$ cat config.mk
export PLATFORM = ihp-sg13g2
export DESIGN_NAME = gravacao_recorder
export DESIGN_NICKNAME = d
export VERILOG_FILES = /design/src/rtl/gravacao_pkg.sv /design/src/rtl/gravacao_mem.sv /design/src/rtl/gravacao_recorder.sv
export SDC_FILE = /design/constraint.sdc
export NUM_CORES = 1
export LEC_CHECK = 0
export BUFFER_PORTS_ARGS = -buffer_cell sg13g2_buf_4
export CORE_ASPECT_RATIO = 0.6
export CORE_MARGIN = 25
export CORE_UTILIZATION = 45
export DETAILED_ROUTE_END_ITERATION = 8
export REMOVE_ABC_BUFFERS = 1
export SLEW_MARGIN = 30
export SYNTH_ARGS = -nofsm -noshare
export SYNTH_HDL_FRONTEND = slang
export SYNTH_SLANG_ARGS = --single-unit
$ cat constraint.sdc
create_clock -name clk -period 1.7 [get_ports clk]
set_input_delay 0.085 -clock clk [delete_from_list [all_inputs] [get_ports clk]]
set_output_delay 0.085 -clock clk [all_outputs]
set_load 0.01 [all_outputs]
$ cat src/rtl/gravacao_pkg.sv
`default_nettype none
// ============================================================================
//  Module      : gravacao_pkg
//  Description : Shared definitions for the gravacao record/playback core:
//                state encoding and the default buffer depth and playback
//                rate that the pin wrapper also uses.
//  Revision    : 1.0  initial release
// ============================================================================
package gravacao_pkg;

    // Default sizing shared with the tt_um_gravacao wrapper
    localparam int GRV_DEPTH    = 16;
    localparam int GRV_ADDR_W   = 4;
    localparam int GRV_RATE_DIV = 4;

    // State encoding; the numeric values are visible on state_o
    typedef enum logic [1:0] {
        ST_IDLE   = 2'd0,
        ST_RECORD = 2'd1,
        ST_PLAY   = 2'd2
    } state_t;

endpackage : gravacao_pkg
`default_nettype wire

$ cat src/rtl/gravacao_mem.sv
`default_nettype none
// ============================================================================
//  Module      : gravacao_mem
//  Description : DEPTH x 8 sample register file. Synchronous write,
//                combinational (asynchronous) read. Contents are never reset.
//  Ports       : clk      - system clock
//                i_we     - write enable
//                i_waddr  - write address
//                i_wdata  - write data
//                i_raddr  - read address
//                o_rdata  - read data (combinational from i_raddr)
//  Revision    : 1.0  initial release
// ============================================================================
module gravacao_mem #(
    parameter int DEPTH  = 16,
    parameter int ADDR_W = 4
) (
    input  logic              clk,
    input  logic              i_we,
    input  logic [ADDR_W-1:0] i_waddr,
    input  logic [7:0]        i_wdata,
    input  logic [ADDR_W-1:0] i_raddr,
    output logic [7:0]        o_rdata
);

    logic [7:0] r_mem [DEPTH];

    always_ff @(posedge clk) begin
        if (i_we) begin
            r_mem[i_waddr] <= i_wdata;
        end
    end

    assign o_rdata = r_mem[i_raddr];

endmodule : gravacao_mem
`default_nettype wire

$ cat src/rtl/gravacao_recorder.sv
`default_nettype none
// ============================================================================
//  Module      : gravacao_recorder
//  Description : Record/playback core. Captures a burst of 8-bit samples into
//                a DEPTH-entry buffer and replays them one sample every
//                RATE_DIV clocks, either once or looped.
//  Ports       : clk, rst          - clock, synchronous active-high reset
//                rec_start         - pulse: start a new recording
//                play_start        - pulse: start playback (needs length>0)
//                stop              - pulse: abort record or play
//                loop_en           - level: loop at end of buffer
//                in_valid, in_data - sample strobe and value while recording
//                out_valid         - one-cycle pulse per played sample
//                out_data          - played sample, held between pulses
//                state_o           - 0 IDLE, 1 RECORD, 2 PLAY
//                length            - number of stored samples, 0..DEPTH
//                full              - length == DEPTH
//  Revision    : 1.0  initial release
// ============================================================================
module gravacao_recorder
    import gravacao_pkg::*;
#(
    parameter int DEPTH    = GRV_DEPTH,
    parameter int ADDR_W   = GRV_ADDR_W,
    parameter int RATE_DIV = GRV_RATE_DIV
) (
    input  logic              clk,
    input  logic              rst,
    input  logic              rec_start,
    input  logic              play_start,
    input  logic              stop,
    input  logic              loop_en,
    input  logic              in_valid,
    input  logic [7:0]        in_data,
    output logic              out_valid,
    output logic [7:0]        out_data,
    output logic [1:0]        state_o,
    output logic [ADDR_W:0]   length,
    output logic              full
);

    localparam int              c_DIV_W    = (RATE_DIV > 1) ? $clog2(RATE_DIV) : 1;
    localparam logic [c_DIV_W-1:0] c_DIV_LAST = c_DIV_W'(RATE_DIV - 1);
    localparam logic [c_DIV_W-1:0] c_DIV_ONE  = c_DIV_W'(1);
    localparam logic [ADDR_W:0] c_DEPTH    = (ADDR_W + 1)'(DEPTH);
    localparam logic [ADDR_W:0] c_LEN_ONE  = (ADDR_W + 1)'(1);

    state_t              r_state;
    logic [ADDR_W:0]     r_length;
    logic [ADDR_W-1:0]   r_rd_ptr;
    logic [c_DIV_W-1:0]  r_div;
    logic                r_out_valid;
    logic [7:0]          r_out_data;

    logic                w_we;
    logic [ADDR_W-1:0]   w_wr_ptr;
    logic [ADDR_W:0]     w_len_inc;
    logic [ADDR_W:0]     w_rd_next;
    logic                w_last;
    logic [7:0]          w_rdata;

    // Write pointer is simply the low bits of length: recording always
    // starts from slot 0 and never wraps.
    assign w_wr_ptr  = r_length[ADDR_W-1:0];
    assign w_len_inc = r_length + c_LEN_ONE;
    assign w_we      = !rst && (r_state == ST_RECORD) && in_valid;

    // The slot being read is the last stored one when rd_ptr+1 == length
    assign w_rd_next = {1'b0, r_rd_ptr} + c_LEN_ONE;
    assign w_last    = (w_rd_next == r_length);

    gravacao_mem #(
        .DEPTH  (DEPTH),
        .ADDR_W (ADDR_W)
    ) u_mem (
        .clk     (clk),
        .i_we    (w_we),
        .i_waddr (w_wr_ptr),
        .i_wdata (in_data),
        .i_raddr (r_rd_ptr),
        .o_rdata (w_rdata)
    );

    always_ff @(posedge clk) begin
        if (rst) begin
            r_state     <= ST_IDLE;
            r_length    <= '0;
            r_rd_ptr    <= '0;
            r_div       <= '0;
            r_out_valid <= 1'b0;
            r_out_data  <= 8'h00;
        end else begin
            r_out_valid <= 1'b0;
            case (r_state)
                ST_IDLE: begin
                    if (rec_start) begin
                        r_state  <= ST_RECORD;
                        r_length <= '0;
                    end else if (play_start && (r_length != '0)) begin
                        r_state  <= ST_PLAY;
                        r_rd_ptr <= '0;
                        r_div    <= '0;
                    end
                end
                ST_RECORD: begin
                    // A sample arriving together with stop is still kept
                    if (in_valid) begin
                        r_length <= w_len_inc;
                        if (w_len_inc == c_DEPTH) begin
                            r_state <= ST_IDLE;
                        end
                    end
                    if (stop) begin
                        r_state <= ST_IDLE;
                    end
                end
                ST_PLAY: begin
                    // stop outranks an emit due in the same cycle
                    if (stop) begin
                        r_state <= ST_IDLE;
                    end else if (r_div == c_DIV_LAST) begin
                        r_div       <= '0;
                        r_out_valid <= 1'b1;
                        r_out_data  <= w_rdata;
                        if (w_last) begin
                            r_rd_ptr <= '0;
                            if (!loop_en) begin
                                r_state <= ST_IDLE;
                            end
                        end else begin
                            r_rd_ptr <= w_rd_next[ADDR_W-1:0];
                        end
                    end else begin
                        r_div <= r_div + c_DIV_ONE;
                    end
                end
                default: begin
                    r_state <= ST_IDLE;
                end
            endcase
        end
    end

    assign out_valid = r_out_valid;
    assign out_data  = r_out_data;
    assign state_o   = r_state;
    assign length    = r_length;
    assign full      = (r_length == c_DEPTH);

endmodule : gravacao_recorder
`default_nettype wire

$ cat ihp-sg13g2_excerpts/config.mk
# Some lines of ihp-sg13g2/config.mk
# A value set with ?= is a default, which the design's own settings replace.
export DONT_USE_CELLS += \
sg13g2_lgcp_1 \
sg13g2_sighold \
sg13g2_slgcp_1 \
sg13g2_dfrbp_2
export CORE_MARGIN ?= 17.5
export PLACE_DENSITY ?= 0.65
export MIN_ROUTING_LAYER    ?= Metal2
export MAX_ROUTING_LAYER    ?= Metal5
$ cat ihp-sg13g2_excerpts/tech.lef
# Some lines of ihp-sg13g2/lef/sg13g2_tech.lef
LAYER Metal2
  TYPE ROUTING ;
  DIRECTION VERTICAL ;
  PITCH 0.48 ;
  WIDTH 0.20 ;
END Metal2
LAYER Metal3
  TYPE ROUTING ;
  DIRECTION HORIZONTAL ;
  PITCH 0.42 ;
  WIDTH 0.20 ;
END Metal3
LAYER Metal4
  TYPE ROUTING ;
  DIRECTION VERTICAL ;
  PITCH 0.48 ;
  WIDTH 0.20 ;
END Metal4
LAYER Metal5
  TYPE ROUTING ;
  DIRECTION HORIZONTAL ;
  PITCH 0.42 ;
  WIDTH 0.20 ;
END Metal5
# Some lines of ihp-sg13g2/lef/sg13g2_stdcell.lef
SITE CoreSite
  CLASS CORE ;
  SIZE 0.48 BY 3.78 ;
END CoreSite
$ cat ihp-sg13g2_excerpts/setRC.tcl
# Some lines of ihp-sg13g2/setRC.tcl
# kohm/um and pF/um, for estimates until the routed wires are extracted.
set_layer_rc -layer Metal2 -resistance 2.53519E-03 -capacitance 1.69121E-04
set_layer_rc -layer Metal3 -resistance 1.54329E-03 -capacitance 1.82832E-04
set_layer_rc -layer Metal4 -resistance 6.31424E-04 -capacitance 1.66454E-04
set_layer_rc -layer Metal5 -resistance 6.84051E-04 -capacitance 8.57431E-05
set_wire_rc -signal -resistance 2.07259E-03 -capacitance 1.73072E-04
set_wire_rc -clock -resistance 2.48603E-03 -capacitance 1.44812E-04
$ cat ihp-sg13g2_excerpts/cells.lib
/* An excerpt, not the whole library; the values are those that the flow read. It holds, for a
   selection of cell families, the type with the most total area after synthesis (run 1). It also
   covers part of the worst setup path after synthesis (run 1). Delay tables are given for some arcs
   of that path, cut to the rows and columns near its slews and loads. Of an arc's conditions, only
   those that set its delay on the path are kept. Further tables are examples, with their first few
   index points only. Other cells, attributes and tables are omitted. */
/* ihp-sg13g2/lib/sg13g2_stdcell_typ_1p20V_25C.lib */
library (sg13g2_stdcell_typ_1p20V_25C) {
  delay_model : table_lookup;
  capacitive_load_unit (1,pf);
  leakage_power_unit : "1pW";
  time_unit : "1ns";
  voltage_unit : "1V";
  input_threshold_pct_fall : 50;
  input_threshold_pct_rise : 50;
  nom_temperature : 25;
  nom_voltage : 1.2;
  output_threshold_pct_fall : 50;
  output_threshold_pct_rise : 50;
  slew_lower_threshold_pct_fall : 20;
  slew_lower_threshold_pct_rise : 20;
  slew_upper_threshold_pct_fall : 80;
  slew_upper_threshold_pct_rise : 80;
  operating_conditions (sg13g2_stdcell_typ_1p20V_25C) {
    process : 1;
    temperature : 25;
    voltage : 1.2;
  }
  lu_table_template (TIMING_DELAY_7x7ds1) {
    variable_1 : input_net_transition;
    variable_2 : total_output_net_capacitance;
  }
  power_lut_template (passive_POWER_7x1ds1) {
    variable_1 : input_transition_time;
  }
  cell (sg13g2_a22oi_1) {
    area : 10.8486;
    cell_leakage_power : 138.865;
    pin (Y) {
      direction : "output";
      function : "!((A1*A2)+(B1*B2))";
    }
    pin (A1) {
      direction : "input";
      capacitance : 0.00310361;
      rise_capacitance : 0.00308057;
      fall_capacitance : 0.00312665;
    }
    pin (A2) {
      direction : "input";
      capacitance : 0.00309569;
      rise_capacitance : 0.00314706;
      fall_capacitance : 0.00304433;
    }
    pin (B1) {
      direction : "input";
      capacitance : 0.00303787;
      rise_capacitance : 0.00317505;
      fall_capacitance : 0.0029007;
    }
    pin (B2) {
      direction : "input";
      capacitance : 0.00301539;
      rise_capacitance : 0.00307879;
      fall_capacitance : 0.002952;
    }
  }
  cell (sg13g2_buf_16) {
    area : 45.36;
    pin (X) {
      direction : "output";
      function : "A";
      timing () {
        related_pin : "A";
        timing_sense : positive_unate;
        timing_type : combinational;
        cell_rise (TIMING_DELAY_7x7ds1) {
          index_1 ("0.0186, 0.0966, 0.174, 0.3294");
          index_2 ("0.001, 0.3744");
          values ( \
            "0.0559696, 0.129942", \
            "0.09361, 0.168776", \
            "0.118026, 0.195208", \
            "0.153532, 0.234971" \
          );
        }
      }
    }
    pin (A) {
      direction : "input";
      capacitance : 0.0170499;
      rise_capacitance : 0.0173358;
      fall_capacitance : 0.016764;
    }
  }
  cell (sg13g2_buf_4) {
    area : 14.5152;
    cell_leakage_power : 337.354;
    pin (X) {
      direction : "output";
      function : "A";
    }
    pin (A) {
      direction : "input";
      capacitance : 0.00370215;
      rise_capacitance : 0.0038592;
      fall_capacitance : 0.00354511;
    }
  }
  cell (sg13g2_dfrbpq_1) {
    area : 48.9888;
    cell_leakage_power : 510.516;
    pin (Q) {
      direction : "output";
      function : "IQ";
      timing () {
        related_pin : "CLK";
        timing_sense : non_unate;
        timing_type : rising_edge;
        cell_rise (TIMING_DELAY_7x7ds1) {
          index_1 ("0.0186, 0.0966");
          index_2 ("0.0234, 0.039, 0.0648");
          values ( \
            "0.221556, 0.264872, 0.336742", \
            "0.259702, 0.303134, 0.374646" \
          );
        }
      }
    }
    pin (CLK) {
      direction : "input";
      capacitance : 0.00276968;
      rise_capacitance : 0.00296935;
      fall_capacitance : 0.00253673;
      internal_power () {
        rise_power (passive_POWER_7x1ds1) {
          index_1 ("0.0186, 0.0966");
          values ( \
            "0.0110468, 0.0106605" \
          );
        }
      }
    }
    pin (D) {
      direction : "input";
      capacitance : 0.00141962;
      rise_capacitance : 0.00140953;
      fall_capacitance : 0.00142972;
    }
    pin (RESET_B) {
      direction : "input";
      capacitance : 0.00508666;
      rise_capacitance : 0.00509659;
      fall_capacitance : 0.00507838;
    }
    ff (IQ,IQN) {
      clear : "RESET_B'";
      clocked_on : "CLK";
      next_state : "D";
    }
  }
  cell (sg13g2_mux2_1) {
    area : 18.144;
    cell_leakage_power : 246.339;
    pin (X) {
      direction : "output";
      function : "(!S*A0)+(S*A1)";
      timing () {
        related_pin : "S";
        timing_sense : negative_unate;
        timing_type : combinational;
        when : "(A0 * !A1)";
        cell_fall (TIMING_DELAY_7x7ds1) {
          index_1 ("0.0186, 0.0966");
          index_2 ("0.001, 0.0234");
          values ( \
            "0.138607, 0.204684", \
            "0.171992, 0.237997" \
          );
        }
      }
    }
    pin (A0) {
      direction : "input";
      capacitance : 0.00278055;
      rise_capacitance : 0.00282301;
      fall_capacitance : 0.00273808;
    }
    pin (A1) {
      direction : "input";
      capacitance : 0.00288461;
      rise_capacitance : 0.0029269;
      fall_capacitance : 0.00284232;
    }
    pin (S) {
      direction : "input";
      capacitance : 0.00505031;
      rise_capacitance : 0.00509659;
      fall_capacitance : 0.00500403;
    }
  }
  cell (sg13g2_nor4_2) {
    area : 21.7728;
    pin (Y) {
      direction : "output";
      function : "!(A+B+C+D)";
      timing () {
        related_pin : "B";
        timing_sense : negative_unate;
        timing_type : combinational;
        cell_rise (TIMING_DELAY_7x7ds1) {
          index_1 ("0.0186, 0.0966, 0.174");
          index_2 ("0.001, 0.0468, 0.078");
          values ( \
            "0.106402, 0.381209, 0.565723", \
            "0.131772, 0.407908, 0.592791", \
            "0.148284, 0.429142, 0.614416" \
          );
        }
      }
    }
    pin (A) {
      direction : "input";
      capacitance : 0.00575888;
      rise_capacitance : 0.00569235;
      fall_capacitance : 0.0058254;
    }
    pin (B) {
      direction : "input";
      capacitance : 0.00571716;
      rise_capacitance : 0.00569981;
      fall_capacitance : 0.0057345;
    }
    pin (C) {
      direction : "input";
      capacitance : 0.00567206;
      rise_capacitance : 0.00570015;
      fall_capacitance : 0.00564397;
    }
    pin (D) {
      direction : "input";
      capacitance : 0.00553397;
      rise_capacitance : 0.00571868;
      fall_capacitance : 0.00534926;
    }
  }
}
Word level (Yosys, flattened, before mapping). Memories as Yosys holds them, arrays and structs flattened. A register that Yosys moved wholly into a read port is not among the register bits. Cells that the tools add are included.

Register bits: 14. Latch bits: 0. Bits in writable memories: 128. Bits in read-only memories: 0. Input bits: 15. Output and inout port bits: 17. Logic and storage cells: 70. Memories kept: 1.

Memory list: u_mem.r_mem (words 16, width 8, read ports 1, clocked after Yosys merged registers in 1, wr ports 1, RTL line gravacao_mem.sv:26) `logic [7:0] r_mem [DEPTH];`.

$add $sub $neg: 3. $mul: 0. Divide/modulo/power cells: 0. $lt $le $gt $ge: 0. Equality and inequality tests: 18. Shift operators: 0. Multiplexer cells: 27. Bitwise gates (word level): 2. Reductions and logical operators: 14.

Operator list (count): 2-to-1 mux 2 bit (13); 2-to-1 mux 4 bit (5); != test 3 bit (second input constant) (5); != test 2 bit (second input constant) (6); == test 5 bit (second input constant) (2); 2-to-1 mux 5 bit (2); case mux 5 bit (2 select lines) (1); case mux 4 bit (2 select lines) (1); case mux 2 bit (3 select lines) (1); AND reduction 3 bit (2); AND reduction 6 bit (1); adder 4 x 1 -> 5 bit (second input constant) (1); adder 5 x 1 -> 5 bit (second input constant) (1); == test 5 bit (1); AND reduction 5 bit (1); nonzero test 5 bit (1); == test 2 bit (second input constant) (2); case mux 2 bit (2 select lines) (1); AND reduction 4 bit (1); nonzero test 2 bit (2); logical AND 1 bit (3); 2-to-1 mux 1 bit (3); != test 3 x 2 -> 1 bit (second input constant) (1); OR reduction 3 bit (1); 5 further kinds (6).

Logic depth before layout (Yosys ltp). Gate-level depths: netlist (run 1).

Word-level depth: 6. Mapped depth: 8. Gate-level depth less buffers: 5.

Hierarchy. From an unflattened synthesis (run 1), not the netlist that was laid out.

Cells, all modules: 531. Area, all modules: 13088.4 sq um.

Modules (own cells, without submodules): gravacao_mem (instances 1, cells each 386, area each 10913.0 sq um, sequential area each 6270.6 sq um); gravacao_recorder (instances 1, cells each 145, area each 2175.4 sq um, sequential area each 1077.8 sq um).

Worst setup path before layout (run 1). No wires, ideal clock.

Path type: flip-flop to flip-flop. From: reg r_state[0], in the netlist state_o[0]. To: mem u_mem.r_mem[3][0]. Setup time: 122 ps. Arrival time: 1099 ps. Data required time: 1578 ps. Slack: 478 ps. Cell stages (with the launch flop): 8. Path buffers: 2. Period minus slack after synthesis: 1222 ps. Cell sequence: dfrbpq_1 buf_16 inv_8 nor4_2 nand3_1 nor3_2 buf_4 mux2_1.

Word-level cells in the longest chain between the ends: 5.

Ends and longest elaborated chain: start: declaration (RTL line gravacao_recorder.sv:48) `state_t r_state;`; start signal: assignment (RTL line gravacao_recorder.sv:86) `r_state <= ST_IDLE;`; start signal: assignment (RTL line gravacao_recorder.sv:97) `r_state <= ST_RECORD;`; start signal: assignment (RTL line gravacao_recorder.sv:100) `r_state <= ST_PLAY;`; == test 2 x 1 -> 1 bit (RTL line gravacao_recorder.sv:66) `assign w_we = !rst && (r_state == ST_RECORD) && in_valid;`; logical AND 1 bit (2 in a row) (RTL line gravacao_recorder.sv:66); 2-to-1 mux 1 bit (RTL line gravacao_mem.sv:29) `if (i_we) begin`; 2-to-1 mux 1 bit (implied by the code) (RTL line gravacao_mem.sv:30) `r_mem[i_waddr] <= i_wdata;`; end: declaration (RTL line gravacao_mem.sv:26).

No other way between the ends.

Final worst setup path (run 1).
From: reg r_state[0], in the netlist state_o[0]. To: mem u_mem.r_mem[4][2].

Same word-level chain as after synthesis.

Cells and area after synthesis (run 1), for the excerpt's cell types.
Cells by type: dfrbpq_1 (count 150, area 7348.3 sq um); mux2_1 (count 131, area 2376.9 sq um); buf_4 (count 18, area 261.3 sq um); a22oi_1 (count 20, area 217.0 sq um); buf_16 (count 1, area 45.4 sq um); nor4_2 (count 2, area 43.5 sq um); other types (29) (count 215, area 2961.1 sq um); all cells (count 537, area 13253.4 sq um).

Worst setup path after synthesis (run 1), arc by arc. No wires, ideal clock.

Path type: flip-flop to flip-flop. Clock arrival at the launching flip-flop: 0.0000 ns.

Arc by arc: dfrbpq_1 (timing arc CLK to Q, edge in and out rise to rise, slew at the input 0.0000 ns, output load 0.0273 pF, cell delay 0.2234 ns); buf_16 (timing arc A to X, edge in and out rise to rise, slew at the input 0.1189 ns, output load 0.0429 pF, cell delay 0.1092 ns); inv_8 (timing arc A to Y, edge in and out rise to fall, slew at the input 0.0292 ns, output load 0.0148 pF, cell delay 0.0225 ns); nor4_2 (timing arc B to Y, edge in and out fall to rise, slew at the input 0.0140 ns, output load 0.0119 pF, cell delay 0.1702 ns); nand3_1 (timing arc C to Y, edge in and out rise to fall, slew at the input 0.1609 ns, output load 0.0144 pF, cell delay 0.1859 ns); nor3_2 (timing arc C to Y, edge in and out fall to rise, slew at the input 0.1519 ns, output load 0.0039 pF, cell delay 0.0938 ns); buf_4 (timing arc A to X, edge in and out rise to rise, slew at the input 0.0816 ns, output load 0.0408 pF, cell delay 0.1374 ns); mux2_1 (timing arc S to X, edge in and out rise to fall, slew at the input 0.0587 ns, output load 0.0014 pF, cell delay 0.1570 ns).

Arrival time: 1.0992 ns. Data required time: 1.5777 ns. Slack: 0.4785 ns.

==> impl_metrics.py, run 1 <==
metrics = {
    "worst_setup_path": {
        "path_class": "reg -> reg",
        "start_kind": "flop",
        "startpoint": "state_o[0]$_SDFFE_PP0P_",
        "worstPathRequired_ps": 1940,
        "cp-end-kind": "flop",
        "cp.arrival_ps": 1800,
        "r2r_start": "state_o[0]$_SDFFE_PP0P_",
        "crit_fanout": 8,
    },
    "timing": {
        "fin_crit_sh_pct": 91.39,
        "maxClockFrequency_mhz": 643.6,
        "fin_skew_ps": 4.216,
        "worstMarginPinSlew_ps": 585.1,
        "post-route-min-period_ps": 1554,
        "slew_headroom_pct": 76.67,
        "tns_ps": 0,
        "drv_fanout": 1,
        "rsz0062_at_grt": "no",
        "setup_viol": 0,
        "finalHoldViolations": 0,
        "whs_ps": 48.38,
        "final-max-slew-violation-count": 0,
    },
    "min_path": {
        "hold_start": "play_start",
        "holdCritPathClass": "in -> reg",
    },
    "drt": {
        "vias": 4578,
        "finalWirelength_mm": 23.70,
        "first_iter_violations": 196,
        "wire_per_inst_um": 30.15,
        "viasPerCell": 5.824,
        "ant_nets": 0,
        "drc": 0,
        "dr.pass1.iters": 4,
    },
    "synth": {
        "synth-compound-area-share_pct": 4.361,
        "synthCells": 537,
        "yosysTopAreaCell": "dfrbpq_1",
        "post_synth_and_or_nand_nor_area_fraction_pct": 6.708,
        "ys_top_cells_by_count": "dfrbpq_1, mux2_1, mux4_1, buf_1, nor2_1",
        "synth.distinct_cells": 35,
        "ys_ff_latch": 150,
        "synth_xor_area_share_pct": 0.6571,
        "mappedNetlistArea_um2": 13250,
        "synth.yosys.warnings": 1,
        "ys.flop_type": "dfrbpq_1",
        "yosysTopAreaCellShare_pct": 55.44,
        "synth_comb_area_leader": "multiplexers",
        "synth.most_common_cell": "dfrbpq_1",
        "seq_area_frac_synth_pct": 55.44,
        "yosys-top-cells-area": "dfrbpq_1, mux2_1, mux4_1",
        "avgSynthCellArea_um2": 24.68,
        "synth.mux.area_fraction_pct": 27.13,
    },
    "floorplanning": {
        "fp.dieW_um": 271.6,
        "die_y_um": 182.9,
        "n_tap_cell": 0,
        "floorplan.initialDensity_pct": 46.71,
        "rows": 34,
        "dieArea_um2": 49680,
        "io_pins": 32,
        "coreArea_um2": 28380,
    },
    "global_route": {
        "grt_pass1_wl_mm": 36.64,
        "grt_max_degree": 17,
        "grt_use_total_pct": 6.424,
        "grt_pass1_vias": 5122,
        "grt_overflow": 0,
        "antenna_found_initial": 0,
    },
    "finish": {
        "design_area_um2": 16310,
        "drive_gt1_share_pct": 13.23,
        "syn2layout_area_growth_pct": 23.07,
        "num_antenna_cells": 0,
        "fin_util_pct": 57.48,
        "nets": 793,
        "n_fill_cell": 1399,
    },
    "cts": {
        "clock-sinks": 150,
        "clockRootBuffer": "buf_8",
        "clock_latency_ps": 360,
        "cts_buffer_depth": 3,
        "htreeDepth": 5,
        "numCtsBuffers": 49,
        "tritoncts": "done",
        "clk_pin_slew_ps": 30,
    },
    "placement": {
        "gp_congestion": 0.4935,
        "port_buffers": 31,
        "hpwl_mm": 17.45,
        "placed_area_um2": 14590,
    },
    "pwr": {
        "peakVddDrop_uv": 7093,
        "p_leak_nw": 870.3,
        "power_density_nw_per_um2": 567.1,
    },
    "outcome": {
        "status": "complete, but fails checks",
        "failed_checks": "max-fanout violations",
    },
    "run": {
        "maxCapViolCount": 0,
    },
}
==> state kept, by name, summed over array words and instances (netlist names) <==
| register | count |
|---|---|
| u_mem.r_mem | 128 |
| state_o | 2 |
| out_valid | 1 |
| r_div | 2 |
| out_data | 8 |
| length | 5 |
| r_rd_ptr | 4 |
==> final cells by class <==
cell class / instances / area [um2] / share of cell area [%]
clock buffers: 49 / 1504 / 9.221
clock inverters: 10 / 54.43 / 0.3337
inverters: 7 / 63.50 / 0.3893
flip-flops and latches: 150 / 7348 / 45.05
multi-input cells: 317 / 5151 / 31.58
tie cells: 150 / 1089 / 6.674
repair buffers: 103 / 1101 / 6.752
==> stage by stage <==
| step | power (W) | setup slack, ps | instances |
|---|---|---|---|
| final | 0.009250 | 146.3 | 786 |
| after global routing | 0.009480 | 45.73 | 786 |
| after global placement | 0.005212 | 210.0 | 717 |
| after floorplan | 0.005108 | -451.9 | 624 |
| after detailed placement | 0.005220 | 146.8 | 717 |
| after CTS | 0.009269 | 130.3 | 786 |
==> report_power, final <==
group	internal [W]	switching [W]	total, W
logic	0.000140	0.000146	0.000286
clock network	0.00280	0.00124	0.00405
registers	0.00489	0.0000298	0.00492
==> worst paths after layout <==
check                                                    to  slack [ps]  cells after the start
worst max-delay path            u_mem.r_mem[4][2]$_DFFE_PP_         150                      5
worst min register to register     out_data[0]$_SDFFE_PP0P_         310                      2
worst max register to register  u_mem.r_mem[4][2]$_DFFE_PP_         150                      5
worst min-delay path                state_o[1]$_SDFFE_PP0P_          50                      5
==> routing by layer <==
metal / track usage (%) / wire [um]
Metal5: 0 / 0
Metal4: 0 / 215
Metal3: 11.74 / 11930
Metal2: 14.15 / 11550
==> layout by cell type, fill, tap and decap left out, types with 20 or more instances in the layout <==
cell,n
buf_4,32
buf_1,44
mux2_1,131
dfrbpq_1,150
mux4_1,32
buf_8,33
a22oi_1,20
tiehi,150
nor2_1,22
==> logic make-up after synthesis <==
| group | count (synthesis) |
|---|---|
| XOR/XNOR | 6 |
| other | 1 |
| flip-flops | 150 |
| buffers and inverters | 69 |
| multiplexers | 163 |
| AND/OR/NAND/NOR | 95 |
| AO/OA/AOI/OAI | 53 |
==> critical path, cell delays in order (launching register included) <==
cell	delay [ps]
dfrbpq_1	240
inv_8	40
nor4_2	220
and2_1	180
nand3b_1	500
mux2_1	240
==> what timing repair did <==
| item | CTS | global route |
|---|---|---|
| hold buffers | 10 | 0 |
| resized for setup | 0 | 0 |
| endpoints found under the hold margin | 17 | 0 |
| setup buffers | 0 | 0 |
Power figures use the tool's default switching activity.
==> run 2: changes to the inputs <==
--- a/config.mk
+++ b/config.mk
@@ -10,6 +10,7 @@
 export CORE_MARGIN = 25
 export CORE_UTILIZATION = 45
 export DETAILED_ROUTE_END_ITERATION = 8
+export MAX_ROUTING_LAYER = Metal4
 export REMOVE_ABC_BUFFERS = 1
 export SLEW_MARGIN = 30
 export SYNTH_ARGS = -nofsm -noshare
==> impl_metrics.py, run 2 (synthesized netlist as in run 1, its figures left out) <==
metrics = {
    "outcome": {
        "status": "complete, but fails checks",
        "failed_checks": "max-fanout violations",
    },
    "drt": {
        "wire_per_inst_um": 30.14,
        "viasPerCell": 5.824,
        "dr.pass1.iters": 4,
        "ant_nets": 0,
        "first_iter_violations": 191,
        "drc": 0,
        "vias": 4578,
        "finalWirelength_mm": 23.69,
    },
    "finish": {
        "final_cell_mix": "dfrbpq_1, tiehi, mux2_1",
        "syn2layout_area_growth_pct": 23.07,
        "largest_reg_flops": 128,
        "design_area_um2": 16310,
        "nets": 793,
        "multi_input_area_um2": 5151,
        "num_antenna_cells": 0,
        "drive_gt1_share_pct": 13.23,
        "regArea_um2": 7348,
        "top_register": "u_mem.r_mem",
        "n_fill_cell": 1399,
    },
    "worst_setup_path": {
        "cp.arrival_ps": 1800,
        "crit_fanout": 8,
        "worstPathRequired_ps": 1940,
        "start_kind": "flop",
        "regToRegEndpoint": "u_mem.r_mem[4][2]$_DFFE_PP_",
        "path_class": "reg -> reg",
        "cp-end-kind": "flop",
        "r2r_setup_slack_ps": 140,
        "r2r_cells": 5,
        "r2r_start": "state_o[0]$_SDFFE_PP0P_",
    },
    "timing": {
        "slew_headroom_pct": 76.56,
        "fin_crit_sh_pct": 91.59,
        "worstMarginPinSlew_ps": 587.8,
        "finalHoldViolations": 0,
        "post-route-min-period_ps": 1557,
        "tns_ps": 0,
        "setup_viol": 0,
        "rsz0062_at_grt": "no",
        "maxClockFrequency_mhz": 642.3,
        "setup_slack_ps": 143.0,
        "fin_skew_ps": 3.550,
        "drv_fanout": 1,
        "whs_ps": 46.41,
        "final-max-slew-violation-count": 0,
    },
    "pwr": {
        "peakVddDrop_uv": 7108,
        "power_w": 0.009252,
        "power_density_nw_per_um2": 567.2,
        "p_leak_nw": 870.3,
    },
    "min_path": {
        "holdCritPathClass": "in -> reg",
        "hold_start": "play_start",
        "holdPathStages": 5,
        "whs_endpoint": "state_o[1]$_SDFFE_PP0P_",
    },
    "placement": {
        "hpwl_mm": 17.45,
        "placed_area_um2": 14590,
        "pre_cts_ws_ps": 146.8,
        "gp_congestion": 0.6080,
        "port_buffers": 31,
    },
    "floorplanning": {
        "rows": 34,
        "floorplan.initialDensity_pct": 46.71,
        "n_tap_cell": 0,
        "dieArea_um2": 49680,
        "die_y_um": 182.9,
        "io_pins": 32,
        "fp.dieW_um": 271.6,
        "coreArea_um2": 28380,
    },
    "cts": {
        "htreeDepth": 5,
        "tritoncts": "done",
        "cts_buffer_depth": 3,
        "clock-sinks": 150,
        "clock_latency_ps": 360,
        "numCtsBuffers": 49,
        "clockRootBuffer": "buf_8",
        "clk_pin_slew_ps": 30,
        "post_cts_resized": 0,
    },
    "global_route": {
        "grt_max_degree": 17,
        "grt_pass1_wl_mm": 36.75,
        "grt_overflow": 0,
        "grt_pass1_vias": 5145,
        "grt_use_total_pct": 8.895,
        "antenna_found_initial": 0,
    },
    "run": {
        "maxCapViolCount": 0,
    },
}
run 2: power by group:
part	switching [W]	internal, W
registers	0.0000294	0.00489
clock network	0.00125	0.00280
logic	0.000145	0.000140
run 2: layout make-up:
class	count	share of cell area [%]
Clock buffer	49	9.221
Clock inverter	10	0.3337
Timing Repair Buffer	103	6.752
Inverter	7	0.3893
Multi-Input combinational cell	317	31.58
Sequential cell	150	45.05
Tie cell	150	6.674
run 2: worst max-delay path, cell delays in order, from the launching register on:
cell      delay [ps]
dfrbpq_1         240
inv_8             40
nor4_2           220
and2_1           180
nand3b_1         500
mux2_1           240
run 2: worst max-delay path by stage:
stage                                  start                          end  depth (start not counted)
floorplan           r_rd_ptr[0]$_SDFFE_PP0P_     r_rd_ptr[1]$_SDFFE_PP0P_                          5
global placement     state_o[0]$_SDFFE_PP0P_  u_mem.r_mem[4][2]$_DFFE_PP_                          5
detailed placement   state_o[0]$_SDFFE_PP0P_  u_mem.r_mem[4][2]$_DFFE_PP_                          5
CTS                  state_o[0]$_SDFFE_PP0P_  u_mem.r_mem[4][2]$_DFFE_PP_                          5
global route          length[2]$_SDFFE_PP0P_      state_o[0]$_SDFFE_PP0P_                          7
finish               state_o[0]$_SDFFE_PP0P_  u_mem.r_mem[4][2]$_DFFE_PP_                          5
run 2: through the flow:
stage,instances,utilization (%)
after global routing,786,57.48
after global placement,717,51.41
after CTS,786,57.48
final,786,57.48
after floorplan,624,-
after detailed placement,717,51.41
run 2: timing repair:
action,CTS,global route
setup buffers,0,0
endpoints found under the hold margin,17,0
hold buffers,10,0
run 2: layer usage:
layer	GRT usage, %	vias to the layer above	wire length, um
Metal1	-	2426	-
Metal2	14.21	2107	11560
Metal3	11.72	45	11910
Metal4	0	0	215
Metal5	-	-	0
==> run 3: changes to the inputs <==
--- a/config.mk
+++ b/config.mk
@@ -5,6 +5,7 @@
 export SDC_FILE = /design/constraint.sdc
 export NUM_CORES = 1
 export LEC_CHECK = 0
+export ABC_AREA = 1
 export BUFFER_PORTS_ARGS = -buffer_cell sg13g2_buf_4
 export CORE_ASPECT_RATIO = 0.6
 export CORE_MARGIN = 25
@@ -16,3 +17,4 @@
 export SYNTH_ARGS = -nofsm -noshare
 export SYNTH_HDL_FRONTEND = slang
 export SYNTH_SLANG_ARGS = --single-unit
+export TNS_END_PERCENT = 50
==> impl_metrics.py, run 3 <==
metrics = {
    "outcome": {
        "status": "complete, but fails checks",
        "failed_checks": "max-fanout violations",
    },
    "drt": {
        "drc": 0,
        "ant_nets": 0,
        "wire_per_inst_um": 25.43,
        "vias": 6193,
        "viasPerCell": 5.635,
        "first_iter_violations": 296,
        "dr.pass1.iters": 4,
        "finalWirelength_mm": 27.95,
    },
    "floorplanning": {
        "dieArea_um2": 49740,
        "floorplan.initialDensity_pct": 46.68,
        "fp.dieW_um": 271.7,
        "rows": 34,
        "die_y_um": 183.0,
        "coreArea_um2": 28440,
        "n_tap_cell": 0,
        "io_pins": 32,
    },
    "finish": {
        "syn2layout_area_growth_pct": 24.61,
        "design_area_um2": 16540,
        "largest_reg_flops": 128,
        "final_common_cell": "nand2_1",
        "final_cell_mix": "nand2_1, o21ai_1, dfrbpq_1, tiehi, buf_1",
        "drive_gt1_share_pct": 12.10,
        "n_fill_cell": 1556,
        "top_register": "u_mem.r_mem",
        "nets": 1106,
        "num_antenna_cells": 0,
    },
    "timing": {
        "post-route-min-period_ps": 1560,
        "setup_viol": 0,
        "tns_ps": 0,
        "fin_skew_ps": 7.954,
        "fin_crit_sh_pct": 91.75,
        "drv_fanout": 1,
        "final-max-slew-violation-count": 0,
        "slew_headroom_pct": 86.92,
        "rsz0062_at_grt": "no",
        "maxClockFrequency_mhz": 641.2,
        "worstMarginPinSlew_ps": 328.0,
        "finalHoldViolations": 0,
    },
    "worst_setup_path": {
        "regToRegEndpoint": "u_mem.r_mem[5][1]$_DFFE_PP_",
        "crit_end": "u_mem.r_mem[5][1]$_DFFE_PP_",
        "cp.arrival_ps": 1780,
        "crit_fanout": 8,
        "r2r_start": "state_o[0]$_SDFFE_PP0P_",
        "start_kind": "flop",
        "startpoint": "state_o[0]$_SDFFE_PP0P_",
        "r2r_cells": 7,
        "cp-end-kind": "flop",
        "r2r_setup_slack_ps": 140,
        "path_class": "reg -> reg",
        "worstPathRequired_ps": 1920,
    },
    "cts": {
        "post_cts_resized": 0,
        "numCtsBuffers": 49,
        "clockRootBuffer": "buf_8",
        "clk_pin_slew_ps": 30,
        "cts_buffer_depth": 3,
        "clock-sinks": 150,
        "cts_hold_buf": 9,
        "clock_latency_ps": 360,
        "htreeDepth": 5,
        "tritoncts": "done",
        "cts_setup_buffers": 0,
    },
    "placement": {
        "placed_area_um2": 14840,
        "gp_congestion": 0.5725,
        "hpwl_mm": 20.74,
        "port_buffers": 31,
    },
    "pwr": {
        "peakVddDrop_uv": 10260,
        "power_density_nw_per_um2": 652.0,
        "p_leak_nw": 835.3,
    },
    "synth": {
        "synth.distinct_cells": 26,
        "synth.mux.area_fraction_pct": 0,
        "yosysTopAreaCell": "dfrbpq_1",
        "ys_ff_latch": 150,
        "yosysTopAreaCellShare_pct": 55.35,
        "synth-compound-area-share_pct": 15.62,
        "post_synth_and_or_nand_nor_area_fraction_pct": 21.88,
        "yosys-top-cells-area": "dfrbpq_1, o21ai_1, nand2_1",
        "seq_area_frac_synth_pct": 55.35,
        "synth.most_common_cell": "nand2_1",
        "synth.yosys.warnings": 1,
        "mappedNetlistArea_um2": 13280,
        "ys.flop_type": "dfrbpq_1",
        "synth_xor_area_share_pct": 0.2187,
        "synthCells": 820,
        "avgSynthCellArea_um2": 16.19,
        "synth_comb_area_leader": "simple AND/OR/NAND/NOR gates",
        "ys_top_cells_by_count": "nand2_1, o21ai_1, dfrbpq_1, nand3_1, nand2b_1",
    },
    "global_route": {
        "grt_overflow": 0,
        "grt_use_total_pct": 10.48,
        "antenna_found_initial": 0,
        "grt_pass1_vias": 6539,
        "grt_pass1_wl_mm": 43.60,
        "grt_max_degree": 17,
    },
    "min_path": {
        "holdCritPathClass": "in -> reg",
    },
    "run": {
        "maxCapViolCount": 0,
    },
}
## run 3: worst max-delay path, stage by stage (launching register included)
cell      delay [ps]
dfrbpq_1         250
inv_4             40
nor2_2           110
nand3_1          250
nor3_2           290
nand2_2          150
buf_1            190
o21ai_1          120
## run 3: worst min path at each step
| stage | cells after the start | start | endpoint | slack [ps] |
|---|---|---|---|---|
| 3_5_place_dp | 2 | rst | out_data[0]$_SDFFE_PP0P_ | 280 |
| 6_report | 6 | rec_start | state_o[1]$_SDFFE_PP0P_ | 80 |
| 2_1_floorplan | 1 | rst | out_data[0]$_SDFFE_PP0P_ | 140 |
| 5_1_grt | 6 | rec_start | state_o[1]$_SDFFE_PP0P_ | 60 |
| 4_1_cts | 6 | rec_start | state_o[1]$_SDFFE_PP0P_ | 40 |
| 3_3_place_gp | 2 | u_mem.r_mem[9][3]$_DFFE_PP_ | u_mem.r_mem[9][3]$_DFFE_PP_ | 280 |
## run 3: cells by family after synthesis
family,after synthesis
AO/OA/AOI/OAI,219
XOR/XNOR,2
buffers and inverters,100
flip-flops,150
other,1
AND/OR/NAND/NOR,348
## run 3: metrics by stage
| stage | instances | utilization (%) | hold WS, ps | worst slack, ps | power [W] |
|---|---|---|---|---|---|
| 6_report | 1099 | 58.17 | 77.25 | 140.3 | 0.01079 |
| 5_1_grt | 1099 | 58.17 | 59.03 | 28.97 | 0.01119 |
| 4_1_cts | 1099 | 58.17 | 41.46 | 168.8 | 0.01079 |
| 3_5_place_dp | 1031 | 52.18 | 277.6 | 190.8 | 0.006718 |
| 3_3_place_gp | 1031 | 52.18 | 275.8 | 198.8 | 0.006710 |
| 2_1_floorplan | 913 | - | 140.9 | 33.67 | 0.006223 |
## run 3: final cells by class
class	count	area, um2	share of cell area [%]
clock inverter	10	54.43	0.3290
multi-input combinational	569	5008	30.27
timing repair buffer	127	1286	7.776
clock buffer	49	1504	9.092
tie	150	1089	6.580
inverter	44	254.0	1.535
sequential	150	7348	44.42
## run 3: routing by layer
layer,GRT usage (%),part of all wire (%),routed length [um]
Metal3,14.54,51,14340
Metal4,0.02611,2.5,687
Metal5,-,0,0
Metal2,15.79,46,12920
## run 3: power by group
group,internal (W),switching [W]
Combinational,0.000542,0.000890
Sequential,0.00517,0.000132
Clock,0.00280,0.00125
